==> config.mk <==
export PLATFORM = asap7
export DESIGN_NAME = lcv_mul32_seq
export DESIGN_NICKNAME = d
export VERILOG_FILES = /design/src/rtl/lcv_mul32_seq.sv
export SDC_FILE = /design/constraint.sdc
export NUM_CORES = 1
export LEC_CHECK = 0
export ABC_AREA = 1
export CAP_MARGIN = 20
export CORE_MARGIN = 1
export CORE_UTILIZATION = 30
export CORNER = TC
export CTS_CLUSTER_SIZE = 16
export DETAILED_ROUTE_END_ITERATION = 12
export DONT_BUFFER_PORTS = 1
export GPL_TIMING_DRIVEN = 0
export PLACE_DENSITY = 0.47
export RECOVER_POWER = 25
export SLEW_MARGIN = 30
export SYNTH_ARGS = -nofsm -noshare
export SYNTH_HDL_FRONTEND = slang
export SYNTH_SLANG_ARGS = --single-unit
==> constraint.sdc <==
# times in ps, capacitances in fF
create_clock -name clk -period 1610 [get_ports clk]
set_input_delay 322 -clock clk [delete_from_list [all_inputs] [get_ports clk]]
set_output_delay 322 -clock clk [all_outputs]
set_load 1 [all_outputs]
==> src/rtl/lcv_mul32_seq.sv <==
// lcv_mul32_seq: sequential 32x32 -> 64-bit multiplier.
// Four 16x16 unsigned partial products are accumulated, one per cycle, in a
// registered MAC stage. A one-cycle correction step then turns the unsigned
// product into the two's-complement product for signed operations.
//
// Handshake (both sides): a transfer happens on a rising edge where valid and
// ready are both high. The input side is ready only in IDLE. The output side
// presents a product in DONE and holds it until outp_ready is seen high.
module lcv_mul32_seq #(
   parameter int WIDTH      = 32,
   parameter int PROD_WIDTH = 2 * WIDTH
) (
   input  logic                  clk,
   input  logic                  rst,
   input  logic                  inp_valid,
   output logic                  inp_ready,
   input  logic [WIDTH-1:0]      inp_a,
   input  logic [WIDTH-1:0]      inp_b,
   input  logic                  inp_signed,
   output logic                  outp_valid,
   input  logic                  outp_ready,
   output logic [PROD_WIDTH-1:0] outp_prod,
   output logic                  outp_busy,
   output logic [1:0]            o_dbg_state
);

   localparam int HW = WIDTH / 2;

   typedef enum logic [1:0] {
      S_IDLE = 2'd0,
      S_MUL  = 2'd1,
      S_CORR = 2'd2,
      S_DONE = 2'd3
   } state_t;

   state_t                r_state;
   logic [WIDTH-1:0]      r_a;
   logic [WIDTH-1:0]      r_b;
   logic                  r_signed;
   logic [1:0]            r_k;
   logic [PROD_WIDTH-1:0] r_acc;
   logic [PROD_WIDTH-1:0] r_prod;
   logic                  r_inp_ready;
   logic                  r_outp_valid;
   logic                  r_outp_busy;

   logic                  w_accept;
   logic [HW-1:0]         w_a_h;
   logic [HW-1:0]         w_b_h;
   logic [WIDTH-1:0]      w_pp;
   logic [PROD_WIDTH-1:0] w_pp_shifted;
   logic [PROD_WIDTH-1:0] w_corr_a;
   logic [PROD_WIDTH-1:0] w_corr_b;
   logic [PROD_WIDTH-1:0] w_corrected;

   assign w_accept = inp_valid && (r_state == S_IDLE);

   // Half-word selection: k[0] picks the half of a, k[1] picks the half of b.
   assign w_a_h = r_k[0] ? r_a[WIDTH-1:HW] : r_a[HW-1:0];
   assign w_b_h = r_k[1] ? r_b[WIDTH-1:HW] : r_b[HW-1:0];
   assign w_pp  = w_a_h * w_b_h;

   // Place the partial product at bit 0, HW or 2*HW depending on k[0]+k[1].
   always_comb begin
      w_pp_shifted = '0;
      case (r_k)
         2'd0:        w_pp_shifted = {{WIDTH{1'b0}}, w_pp};
         2'd1, 2'd2:  w_pp_shifted = {{HW{1'b0}}, w_pp, {HW{1'b0}}};
         default:     w_pp_shifted = {w_pp, {WIDTH{1'b0}}};
      endcase
   end

   // Signed fix-up: subtract b<<32 when a is negative and a<<32 when b is negative.
   assign w_corr_a    = r_a[WIDTH-1] ? {r_b, {WIDTH{1'b0}}} : '0;
   assign w_corr_b    = r_b[WIDTH-1] ? {r_a, {WIDTH{1'b0}}} : '0;
   assign w_corrected = r_signed ? (r_acc - w_corr_a - w_corr_b) : r_acc;

   // MAC datapath: clear on accept, accumulate in MUL, correct in CORR.
   always_ff @(posedge clk) begin
      if (rst) begin
         r_acc <= '0;
      end else begin
         case (r_state)
            S_IDLE: if (w_accept) r_acc <= '0;
            S_MUL:  r_acc <= r_acc + w_pp_shifted;
            S_CORR: r_acc <= w_corrected;
            default: r_acc <= r_acc;
         endcase
      end
   end

   // Control FSM with registered handshake flags, operand capture and result register.
   always_ff @(posedge clk) begin
      if (rst) begin
         r_state      <= S_IDLE;
         r_a          <= '0;
         r_b          <= '0;
         r_signed     <= 1'b0;
         r_k          <= 2'd0;
         r_prod       <= '0;
         r_inp_ready  <= 1'b1;
         r_outp_valid <= 1'b0;
         r_outp_busy  <= 1'b0;
      end else begin
         case (r_state)
            S_IDLE: begin
               if (w_accept) begin
                  r_a          <= inp_a;
                  r_b          <= inp_b;
                  r_signed     <= inp_signed;
                  r_k          <= 2'd0;
                  r_state      <= S_MUL;
                  r_inp_ready  <= 1'b0;
                  r_outp_busy  <= 1'b1;
               end
            end
            S_MUL: begin
               r_k <= r_k + 2'd1;
               if (r_k == 2'd3) begin
                  r_state <= S_CORR;
               end
            end
            S_CORR: begin
               r_prod       <= w_corrected;
               r_state      <= S_DONE;
               r_outp_valid <= 1'b1;
               r_outp_busy  <= 1'b0;
            end
            default: begin
               // DONE: result held until the consumer takes it.
               if (outp_ready) begin
                  r_state      <= S_IDLE;
                  r_outp_valid <= 1'b0;
                  r_inp_ready  <= 1'b1;
               end
            end
         endcase
      end
   end

   assign inp_ready   = r_inp_ready;
   assign outp_valid  = r_outp_valid;
   assign outp_busy   = r_outp_busy;
   assign outp_prod   = r_prod;
   assign o_dbg_state = r_state;

endmodule

After elaboration in Yosys (flattened, before gate mapping)
Cells that the tools add are included.
Widths: inputs -> output; s select.
{"block": "op_classes", "mux": 21, "multipliers": 1, "reduce_logical": 19, "add_sub_neg": 4, "eq_ne": 7, "bitwise_logic": 2}
{"cell": "$mux 64", "count": 4}
{"cell": "$pmux 64 s3", "count": 1}
{"cell": "$pmux 64 s2", "count": 1}
{"cell": "$sub 64x64->64", "count": 2}
{"cell": "$add 64x64->64", "count": 1}
{"cell": "$mul 16x16->32", "count": 1}
{"cell": "$mux 16", "count": 2}
{"cell": "$reduce_and 2->1", "count": 5}
{"cell": "$mux 2", "count": 4}
{"cell": "$reduce_bool 2->1", "count": 4}
{"cell": "$eq 2x2->1 const B", "count": 3}
{"cell": "$pmux 1 s2", "count": 3}
{"cell": "$pmux 2 s3", "count": 1}
{"cell": "$reduce_and 3->1", "count": 2}
{"cell": "$reduce_or 2->1", "count": 3}
{"cell": "$eq 2x1->1 const B", "count": 2}
{"cell": "$logic_not 2->1", "count": 2}
{"cell": "$mux 1", "count": 4}
{"cell": "$ne 2x2->1 const B", "count": 2}
{"cell": "$pmux 2 s2", "count": 1}
{"cell": "$reduce_bool 4->1", "count": 1}
{"cell": "$reduce_bool 3->1", "count": 1}
{"cell": "$add 2x1->2 const B", "count": 1}
{"cell": "$not 1->1", "count": 2}
{"cell": "$logic_and 1x1->1", "count": 1}
{"block": "totals", "register_bits": 200, "word_cells": 64, "output_inout_bits": 69, "in_bits": 69}

Depth between registers and ports, before layout
Gate-level depths: netlist of run 1.
{"block": "logic_depth", "word_depth": 5, "mapped_depth": 49, "depth_no_buf": 45}

Worst setup path before layout of run 1
No wires, ideal clock.
{"block": "synth_path", "path_type": "register to register", "from": "reg r_k[1]", "to": "reg r_acc[42]", "slack_ps": 353.1, "synth_period_minus_slack_ps": 1256.9, "arrival_ps": 1236.2, "setup_ps": 20.6, "t_required_ps": 1589.4, "n_path_buf": 6, "path_stages_with_launch": 46, "cell_sequence": "DFFHQNx1 BUFx12f BUFx12f BUFx2 BUFx2 NAND2x1 OA21x2 BUFx2 BUFx2 INVx1 NAND2x1 FAx1 FAx1 INVx1 FAx1 INVx1 FAx1 INVx1 (+10 left out) AND2x2 NOR2x1 OAI21x1 AOI221x1 OAI21x1 AOI22x1 NOR2x1 NOR2x1 NAND2x1 NOR2x1 NAND2x1 INVx1 AND2x2 AOI21x1 INVx2 AND2x2 OR3x1 AOI21x1"}
{"block": "synth_between", "elab_chain_len": 5, "elab_cells_between_ends": 9, "classes_between": "add/sub (1); mul (1); eq/ne (2); mux (3); reduce/logical (2)"}
{"element": "start: declaration", "line": "40", "source": "logic [1:0] r_k;"}
{"element": "start signal: assignment", "line": "118", "source": "r_k <= r_k + 2'd1;"}
{"element": "$mux 16 (tied with other cells)", "line": "60", "source": "assign w_b_h = r_k[1] ? r_b[WIDTH-1:HW] : r_b[HW-1:0];"}
{"element": "$mul 16x16->32 or $reduce_or 2->1 (tied branches)", "line": "61, 66"}
{"element": "$pmux 64 s2 *", "line": "66", "source": "case (r_k)"}
{"element": "$add 64x64->64 *", "line": "85", "source": "S_MUL: r_acc <= r_acc + w_pp_shifted;"}
{"element": "$pmux 64 s3 *", "line": "83", "source": "case (r_state)"}
{"element": "end signal: assignment", "line": "85"}
{"element": "end signal: assignment", "line": "86", "source": "S_CORR: r_acc <= w_corrected;"}
{"element": "end signal: assignment", "line": "87", "source": "default: r_acc <= r_acc;"}
{"element": "end: declaration", "line": "41", "source": "logic [PROD_WIDTH-1:0] r_acc;"}
Mark *: on every way between the ends. The rest lies on a longest branch, timed or not.
A chain may end at the register's enable or synchronous reset.

Final worst setup path of run 1
{"block": "layout_path", "from": "reg r_k[1]", "to": "reg r_acc[56]"}
Same word-level chain as after synthesis.

==> results of run 1 <==
[cell families after synthesis]
kind of cell,Yosys count
AOI/OAI and AO/OA,917
xor gates and xnor gates,179
adders and majority gates,229
buffers and inverters,894
DFF,200
and+or+nand+nor,1124
[worst register-to-register path, delay by kind of cell, from the launching register on]
| family | cells | stage delay (ps) |
|---|---|---|
| buf+inv | 16 | 414 |
| fa+ha+maj | 6 | 333 |
| simple gates | 14 | 302 |
| compound gates | 9 | 222 |
| xor+xnor | 2 | 102 |
| flops | 1 | 65 |
[final cells by class]
class | instances | area share, %
multi-input combinational | 2449 | 69.3
sequential | 200 | 14.9
clock buffer | 22 | 1.70
tap | 326 | 2.42
buffer | 134 | 2.70
clock inverter | 10 | 0.543
inverter | 760 | 8.51
[registers in the layout (all words and copies together) (netlist names)]
name and count:
outp_valid 1, o_dbg_state 2, r_b 32, r_signed 1, r_a 32, r_k 2
outp_prod 64, r_acc 64, inp_ready 1, outp_busy 1
[synth_stat cells]
library cell and number:
BUFx12f 4, AND2x4 2, BUFx2 125, OR2x2 21, INVx1 753, NAND3x1 12, INVx4 1, AO32x1 9
BUFx3 5, INVx2 5, AND5x1 1, XNOR2x2 44, FAx1 222, AOI221x1 4, AOI21x1 195, MAJx2 7
OA22x2 2, NOR2x1 396, NAND3x2 2, AOI22x1 11, NOR2x2 5, XOR2x2 135, AO21x2 1, OAI21x1 102
OR3x1 28, NOR3x1 2, AO21x1 307, DFFHQNx1 200, AND3x1 81, OA21x2 246, NAND2x2 13, AO22x1 6
AO221x1 12, OA211x2 18, NAND2x1 311, AOI211x1 4, INVx3 1, AND2x2 250
[metrics by stage]
step	total power [mW]	setup WS (ps)	utilization [%]	hold WS [ps]	area (um^2)
5_1_grt	1.55	92.1	31.7	56.6	392
4_1_cts	1.49	163	31.7	54.5	392
2_1_floorplan	1.17	353	-	51.4	374
6_report	1.49	155	31.7	54.8	392
3_3_place_gp	1.33	171	31.0	54.4	384
3_5_place_dp	1.33	173	31.0	54.5	384
[metal layers]
layer | up-vias | wire, um
M7 | - | 0
M6 | 0 | 0
M5 | 0 | 201
M4 | 118 | 783
M3 | 1313 | 5310
M2 | 16500 | 5070
M1 | 10500 | -
[path summary, 6_finish.rpt]
kind / slack [ps] / depth (start not counted) / end
max: 155 / 47 / r_acc[56]
min: 55 / 1 / outp_prod[21]
max reg2reg: 155 / 47 / r_acc[56]
min reg2reg: 55 / 1 / outp_prod[21]
[power by group through the flow]
stage	combinational (mW)	sequential, mW	clock, mW
after floorplan	0.942	0.231	0
after global placement	1.09	0.239	0
after detailed placement	1.09	0.239	0
after CTS	1.09	0.234	0.168
after global routing	1.14	0.235	0.173
final	1.09	0.234	0.166
[cell usage in the layout, fill, tap and decap left out, types with 5 or more instances in the layout]
cell | synthesis | final
AOI22x1 | 11 | 11
MAJx2 | 7 | 7
BUFx16f | 0 | 16
AO21x1 | 307 | 307
NAND2x1 | 311 | 311
INVx1 | 753 | 753
AND3x1 | 81 | 81
NOR2x2 | 5 | 5
OR3x1 | 28 | 28
NAND3x1 | 12 | 12
AO221x1 | 12 | 12
FAx1 | 222 | 222
OAI21x1 | 102 | 102
INVx2 | 5 | 5
NAND2x2 | 13 | 13
AOI21x1 | 195 | 195
BUFx3 | 5 | 5
OR2x2 | 21 | 21
XNOR2x2 | 44 | 44
AND2x2 | 250 | 250
NOR2x1 | 396 | 396
AO32x1 | 9 | 9
OA21x2 | 246 | 246
XOR2x2 | 135 | 135
AO22x1 | 6 | 6
BUFx2 | 125 | 126
DFFHQNx1 | 200 | 200
OA211x2 | 18 | 18
==> results.py, run 1 <==
metrics = {
    "outcome": {
        "outcome": "completed",
    },
    "yosys": {
        "synth_xor_area_share_pct": 7.68,
        "synth_fp_nets": 3834,
        "synth_compound_area_share_pct": 25.6,
        "ys_ff_latch": 200,
        "synthSimpleGateAreaFrac_pct": 27.0,
        "synth-seq-area-share_pct": 15.6,
        "synth_cells": 3543,
        "syn-mean-instance-area_um2": 0.106,
        "yosysUniqueCellTypes": 38,
        "synth_comb_area_leader": "simple AND/OR/NAND/NOR gates",
        "yosys-top-cells-area": "DFFHQNx1 16%, FAx1 12%, NOR2x1 9.3%",
        "synth-adder-area-share_pct": 12.4,
        "netlist.area_leader.share_pct": 15.6,
        "netlist_area_um2": 374,
        "synth_largest_area_cell": "DFFHQNx1",
        "yosysWarnings": 1,
    },
    "drt": {
        "wire_per_inst_um": 2.91,
        "drc": 0,
        "via_count": 28400,
        "vias_per_cell": 7.28,
        "wl_um": 11400,
        "drt_iter0_markers": 566,
        "antenna_left": 0,
        "dr.pass1.iters": 4,
    },
    "critical_path": {
        "worstSetupStartpoint": "r_k[1]",
        "path_class": "flip-flop to flip-flop",
        "crit_top_cell": "INVx1",
        "r2r_start": "r_k[1]",
        "worstSetupStartpointType": "flip-flop",
        "max_stage_delay_ps": 82,
        "crit_arrival_ps": 1524,
        "crit_path_end_kind": "flip-flop",
        "path_delay_family": "buffers and inverters",
        "required_ps": 1679,
        "worst-path-max-fanout": 10,
        "cp_num_buf_inv": 16,
        "cpMaxStageDelayCell": "FAx1",
    },
    "floorplanning": {
        "dieArea_um2": 1390,
        "initial_core_util_pct": 30.2,
        "die_w_um": 37.3,
        "core_um2": 1240,
        "fp.dieH_um": 37.3,
        "fp-row-count": 130,
        "ios": 138,
    },
    "pwr": {
        "vdd_drop_max_mv": 1.20,
        "power_switching_mw": 0.743,
        "netSwitchingFraction_pct": 49.9,
        "clkPwrFrac_pct": 11.1,
        "power_density_nw_per_um2": 3790,
        "power_frac_seq_pct": 15.7,
        "p_int_mw": 0.746,
        "p_comb_share_pct": 73.1,
        "power.leakage_nw": 358,
    },
    "timing": {
        "rsz0062_at_grt": "false",
        "drv_slew": 0,
        "fin_skew_ps": 17.3,
        "finalHoldViolCount": 0,
        "max_slew.worst_pin.slew_ps": 159,
        "fin_setup_tns_ps": 0,
        "min_period_ps": 1455,
        "fmax_mhz": 687,
        "slew_headroom_pct": 50.3,
        "setup_viol": 0,
        "fin_crit_sh_pct": 90.4,
    },
    "min_path": {
        "hp-class": "flip-flop to flip-flop",
        "worstHoldStart": "outp_prod[21]",
    },
    "grt": {
        "grt_use_m2_pct": 25.2,
        "grt_remaining_overflow": 0,
        "m3_usage_pct": 18.9,
        "grt_pass1_wl_um": 16200,
        "track_usage_pct": 9.80,
        "grt_max_degree": 20,
        "m4_usage_pct": 2.06,
        "grt.busiest_layer": "M2",
        "grt_pass1_vias": 24900,
    },
    "clocking": {
        "path_clk_slew_ps": 17,
        "cts.sinks": 200,
        "numCtsBuffers": 17,
        "postCtsSetupBuffers": 0,
        "clock_latency_ps": 95,
        "cts_tree": "built",
        "clockBufferDepth": 2,
        "hold_buffers": 0,
        "post_cts_resized": 0,
        "htree_levels": 4,
        "cts_root_buf": "BUFx8",
    },
    "finish": {
        "regArea_um2": 58.3,
        "syn_to_final_growth_pct": 4.89,
        "layout.nets": 3853,
        "diodes": 0,
        "instances_no_fill": 3901,
        "drive_above_1_share_pct": 25.7,
        "multi_input_area_um2": 272,
        "fillers": 6420,
    },
    "placed_design": {
        "gp_congestion": 0.602,
        "port_buffers": 0,
        "place.detailed.hpwl_um": 9840,
        "dp.cells": 3869,
    },
    "flow_run": {
        "cap_viol_max_count": 0,
    },
}
Power figures use the tool's default switching activity.
==> inputs of run 2 (changes only) <==
Settings changed: CELL_PAD_IN_SITES_DETAIL_PLACEMENT from default to 0, CELL_PAD_IN_SITES_GLOBAL_PLACEMENT from default to 2, PLACE_DENSITY 0.47 to 0.66.
==> run 2 against run 1 <==
Against the previous run: die area unchanged; count of clock-buffer cells in the layout decreased by 4; combinational power about the same; worst hold slack got worse by 1.7 ps; register-to-register slack got worse by 13 ps; utilization about the same; clock power decreased by 8%; via count decreased by 1.2%; clock skew increased by 6.6 ps; non-clock buffer count unchanged; critical path depth unchanged; highest routed layer is now M6.
==> results.py, run 2 (synthesis gave the netlist of run 1 again) <==
metrics = {
    "min_path": {
        "hold_end": "outp_prod[21]",
        "hold_depth": 1,
        "hp-class": "flip-flop to flip-flop",
        "worstHoldStart": "outp_prod[21]",
    },
    "finish": {
        "layout_commonest_cell": "INVx1",
        "utilization_pct": 31.7,
        "multi_input_area_um2": 272,
        "regArea_um2": 58.3,
        "layout.nets": 3853,
        "diodes": 0,
        "drive_above_1_share_pct": 25.7,
        "syn_to_final_growth_pct": 4.87,
        "fillers": 6537,
        "final_area_um2": 392,
        "final_cell_mix": "753 x INVx1, 396 x NOR2x1, 311 x NAND2x1, 307 x AO21x1, 250 x AND2x2",
    },
    "timing": {
        "layout_setup_ws_ps": 141,
        "finalHoldViolCount": 0,
        "fin_crit_sh_pct": 91.2,
        "slew_headroom_pct": 52.2,
        "drv_slew": 0,
        "rsz0062_at_grt": "false",
        "max_slew.worst_pin.slew_ps": 153,
        "fin_setup_tns_ps": 0,
        "fin_skew_ps": 23.9,
        "setup_viol": 0,
        "fmax_mhz": 681,
        "min_period_ps": 1469,
    },
    "critical_path": {
        "path_class": "flip-flop to flip-flop",
        "required_ps": 1677,
        "reg2reg_depth": 47,
        "r2r-end": "r_acc[60]",
        "worstSetupStartpointType": "flip-flop",
        "r2r_start": "r_k[1]",
        "crit_path_end_kind": "flip-flop",
        "worst-path-max-fanout": 10,
        "rrSetupSlack_ps": 141,
        "cpMaxStageDelayCell": "FAx1",
        "crit_arrival_ps": 1535,
        "crit_top_cell": "INVx1",
        "max_stage_delay_ps": 83,
    },
    "drt": {
        "via_count": 28100,
        "drt_iter0_markers": 437,
        "dr.pass1.iters": 4,
        "wl_m4_um": 736,
        "wl_m2_um": 5360,
        "wl_um": 11900,
        "top_layer": "M6",
        "vias_per_cell": 7.20,
        "route.m3.wl_um": 5570,
        "drc": 0,
        "wire_per_inst_um": 3.04,
        "antenna_left": 0,
    },
    "clocking": {
        "postCtsSetupBuffers": 0,
        "cts_root_buf": "BUFx8",
        "path_clk_slew_ps": 20,
        "cts.sinks": 200,
        "clock_latency_ps": 100,
        "clockBufferDepth": 2,
        "post_cts_resized": 0,
        "cts_tree": "built",
        "hold_buffers": 0,
        "htree_levels": 4,
        "numCtsBuffers": 17,
    },
    "placed_design": {
        "place_area_um2": 384,
        "place.detailed.hpwl_um": 10300,
        "gp_congestion": 0.597,
        "port_buffers": 0,
        "pre_cts_ws_ps": 155,
    },
    "floorplanning": {
        "fp-row-count": 130,
        "dieArea_um2": 1390,
        "die_w_um": 37.3,
        "fp.dieH_um": 37.3,
        "core_um2": 1240,
        "initial_core_util_pct": 30.2,
        "ios": 138,
    },
    "grt": {
        "grt_remaining_overflow": 0,
        "track_usage_pct": 10.2,
        "grt_pass1_wl_um": 16700,
        "grt_pass1_vias": 24800,
        "grt_max_degree": 21,
    },
    "pwr": {
        "power_density_nw_per_um2": 3780,
        "power.leakage_nw": 357,
        "vdd_drop_max_mv": 1.06,
        "finalPower_mw": 1.48,
    },
    "outcome": {
        "outcome": "completed",
    },
    "flow_run": {
        "cap_viol_max_count": 0,
    },
}
-- run 2: changes by cell type in the layout (fill, tap and decap cells not counted) --
cell | before | now
CKINVDCx11 | 0 | 1
BUFx24 | 2 | 0
CKINVDCx5p33 | 1 | 2
INVx8 | 3 | 1
INVx3 | 1 | 3
BUFx10 | 2 | 0
CKINVDCx8 | 0 | 2
-- run 2: report_power, final --
part           total [mW]  switching [mW]  internal (mW)
registers           0.234          0.0283          0.206
logic                1.09           0.648          0.446
clock network       0.153          0.0751         0.0784
-- run 2: cell type report --
class / instances / share of cell area, %
inverter: 760 / 8.51
sequential: 200 / 14.9
clock buffer: 18 / 1.37
buffer: 134 / 2.70
multi-input combinational: 2449 / 69.3
tap: 326 / 2.42
clock inverter: 14 / 0.848
-- run 2: critical path: cells and delay by family (launching register included) --
| kind | cells | cell delay [ps] |
|---|---|---|
| simple gates | 18 | 396 |
| flops | 1 | 62 |
| xor+xnor | 2 | 92 |
| buf+inv | 15 | 396 |
| compound gates | 6 | 138 |
| fa+ha+maj | 6 | 336 |
-- run 2: how the worst max path moves through the flow --
stage                      start   endpoint  slack (ps)  cells after the start
after floorplan           r_k[1]  r_acc[42]         353                     45
after CTS                 r_k[1]  r_acc[60]         145                     47
final                     r_k[1]  r_acc[60]         141                     47
after global placement    r_k[1]  r_acc[60]         159                     47
after detailed placement  r_k[1]  r_acc[60]         155                     47
after global routing      r_k[1]  r_acc[60]          74                     47
-- run 2: metrics by stage --
stage,cells,hold WS (ps)
floorplan,3543,51.4
global placement,3869,53.5
detailed placement,3869,54.0
CTS,3901,54.0
global route,3901,55.7
finish,3901,53.1
-- run 2: layer usage --
metal	track usage, %	vias to the layer above
M7	0	-
M6	0	0
M5	1.45	2
M4	2.43	128
M3	19.8	1075
M2	26.0	16400
M1	-	10500
==> inputs of run 3 (changes only) <==
Settings changed: ABC_AREA 1 to 0, ABC_CLOCK_PERIOD_IN_PS from default to 1610, PLACE_DENSITY 0.66 to 0.64.
==> run 3 against run 2 <==
Against the previous run: synthesized cell count fell by 13%; count of clock-buffer cells in the layout increased by 2; first-iteration DRC count increased by 39%; cell count is 12% lower; utilization about the same; die area down 3.1%; critical path type unchanged; largest power group unchanged.
==> results.py, run 3 <==
metrics = {
    "outcome": {
        "outcome": "completed",
    },
    "yosys": {
        "ys_top_cells_by_count": "462 x INVx1, 251 x NOR2x1, 222 x FAx1",
        "synthSimpleGateAreaFrac_pct": 24.8,
        "synth_fp_nets": 3388,
        "synth_cells": 3097,
        "synth-seq-area-share_pct": 16.1,
        "synth-adder-area-share_pct": 16.1,
        "yosysWarnings": 1,
        "synth_largest_area_cell": "DFFHQNx1",
        "synth_comb_area_leader": "simple AND/OR/NAND/NOR gates",
        "ys_ff_latch": 200,
        "yosys-top-cells-area": "DFFHQNx1 16%, FAx1 13%, XNOR2x2 8.9%",
        "yosysMostFrequentCell": "INVx1",
        "syn-mean-instance-area_um2": 0.117,
        "synthArstFlopShare_pct": 0,
        "synth_compound_area_share_pct": 21.0,
        "yosysUniqueCellTypes": 45,
        "synth_xor_area_share_pct": 12.9,
        "netlist_area_um2": 362,
        "netlist.area_leader.share_pct": 16.1,
        "synth_ff_type": "DFFHQNx1",
    },
    "critical_path": {
        "path_delay_family": "compound AO/OA/AOI/OAI gates",
        "r2r_start": "r_k[1]",
        "r2r-end": "r_acc[59]",
        "cpMaxStageDelayCell": "FAx1",
        "worst-path-max-fanout": 10,
        "crit_arrival_ps": 1574,
        "worstSetupStartpoint": "r_k[1]",
        "path_depth": 38,
        "crit_top_cell": "FAx1",
        "rrSetupSlack_ps": 103,
        "required_ps": 1677,
        "worstSetupStartpointType": "flip-flop",
        "cp_num_buf_inv": 9,
        "crit_path_end_kind": "flip-flop",
        "reg2reg_depth": 38,
        "max_stage_delay_ps": 103,
        "path_class": "flip-flop to flip-flop",
        "crit_end": "r_acc[59]",
    },
    "timing": {
        "slew_headroom_pct": 47.6,
        "fin_setup_tns_ps": 0,
        "fin_skew_ps": 18.3,
        "rsz0062_at_grt": "false",
        "fmax_mhz": 664,
        "max_slew.worst_pin.slew_ps": 168,
        "setup_viol": 0,
        "finalHoldViolCount": 0,
        "min_period_ps": 1507,
        "fin_crit_sh_pct": 93.6,
        "drv_slew": 0,
    },
    "drt": {
        "drc": 0,
        "vias_per_cell": 7.89,
        "antenna_left": 0,
        "via_count": 27200,
        "wl_um": 11600,
        "wire_per_inst_um": 3.37,
        "drt_iter0_markers": 607,
        "dr.pass1.iters": 5,
    },
    "finish": {
        "syn_to_final_growth_pct": 5.09,
        "layout_commonest_cell": "INVx1",
        "drive_above_1_share_pct": 41.9,
        "layout.nets": 3407,
        "regArea_um2": 58.3,
        "multi_input_area_um2": 271,
        "diodes": 0,
        "fillers": 5765,
        "final_cell_mix": "462 x INVx1, 251 x NOR2x1, 222 x FAx1, 200 x XNOR2x2, 200 x DFFHQNx1",
        "instances_no_fill": 3450,
    },
    "floorplanning": {
        "core_um2": 1200,
        "fp-row-count": 128,
        "fp.dieH_um": 36.7,
        "die_w_um": 36.7,
        "dieArea_um2": 1350,
        "initial_core_util_pct": 30.2,
        "ios": 138,
    },
    "placed_design": {
        "gp_congestion": 0.613,
        "dp.cells": 3418,
        "port_buffers": 0,
        "place.detailed.hpwl_um": 9830,
    },
    "min_path": {
        "hp-class": "flip-flop to flip-flop",
    },
    "clocking": {
        "clockBufferDepth": 2,
        "numCtsBuffers": 17,
        "hold_buffers": 0,
        "path_clk_slew_ps": 17,
        "cts_root_buf": "BUFx8",
        "clock_latency_ps": 94,
        "post_cts_resized": 0,
        "htree_levels": 4,
        "cts.sinks": 200,
        "postCtsSetupBuffers": 0,
        "cts_tree": "built",
    },
    "flow_run": {
        "cap_viol_max_count": 0,
    },
    "pwr": {
        "power_density_nw_per_um2": 3340,
        "power.leakage_nw": 346,
        "vdd_drop_max_mv": 1.81,
    },
    "grt": {
        "grt_max_degree": 21,
        "track_usage_pct": 10.3,
        "grt_remaining_overflow": 0,
        "grt_pass1_vias": 24200,
        "grt_pass1_wl_um": 16400,
    },
}
## run 3: cell count changes after synthesis, sizes merged, moves of 92 or more
cell	previous run	this run
XNOR2	44	204
AOI21	195	32
AO21	308	143
OA211	18	158
NAND2	324	178
INV	760	464
MAJ	7	100
OR2	21	194
OA21	246	154
NOR2	401	251
## run 3: cell type report
cell class / instances / share of cell area (%)
multi-input combinational: 2272 / 71.2
sequential: 200 / 15.3
inverter: 464 / 5.36
buffer: 161 / 3.22
tap: 321 / 2.46
clock buffer: 20 / 1.66
clock inverter: 12 / 0.725
## run 3: per-layer routing
metal / vias up / GRT usage [%] / routed length [um] / part of all wire [%]
M1: 9599 / - / - / -
M2: 16100 / 26.3 / 5200 / 45
M3: 1405 / 19.4 / 5280 / 45
M4: 140 / 2.76 / 929 / 8.0
M5: 2 / 1.75 / 212 / 1.8
M6: 0 / 0 / 0 / 0
M7: - / 0 / 0 / 0
## run 3: cell families (layout without fill, tap and decap cells)
family | Yosys count | in the layout
AND/OR/NAND/NOR | 1008 | 1008
buffers and inverters | 625 | 657
flip-flops | 200 | 200
XOR/XNOR | 291 | 291
adder cells (fa/ha/maj) | 322 | 322
AO/OA/AOI/OAI | 651 | 651
## run 3: worst min path at each step
stage	startpoint	endpoint	slack [ps]	cells past startpoint
3_3_place_gp	r_acc[54]	r_acc[54]	67	1
4_1_cts	r_acc[54]	r_acc[54]	67	1
3_5_place_dp	r_acc[54]	r_acc[54]	66	1
6_report	r_acc[54]	r_acc[54]	69	1
2_1_floorplan	r_acc[35]	r_acc[35]	62	1
5_1_grt	r_acc[54]	r_acc[54]	71	1
## run 3: worst reg2reg max path: cells and delay by family (launching register included)
family / cells / stage delay, ps
adders and majority gates: 6 / 384
buffers and inverters: 9 / 285
AOI/OAI and AO/OA: 14 / 442
xor gates and xnor gates: 3 / 123
and+or+nand+nor: 6 / 205
DFF: 1 / 53
## run 3: stage by stage
step	area, um^2	hold WS, ps	power (mW)	util, %	setup slack [ps]
floorplan	362	62.1	0.980	-	286
global placement	371	66.6	1.11	31.0	96.0
detailed placement	371	66.3	1.11	31.0	99.2
CTS	380	67.1	1.28	31.7	96.7
global route	380	70.7	1.32	31.7	43.4
finish	380	68.6	1.27	31.7	103
## run 3: where the power goes
part | switching [mW] | internal [mW]
Sequential | 0.0210 | 0.167
Combinational | 0.504 | 0.415
Clock | 0.0734 | 0.0906
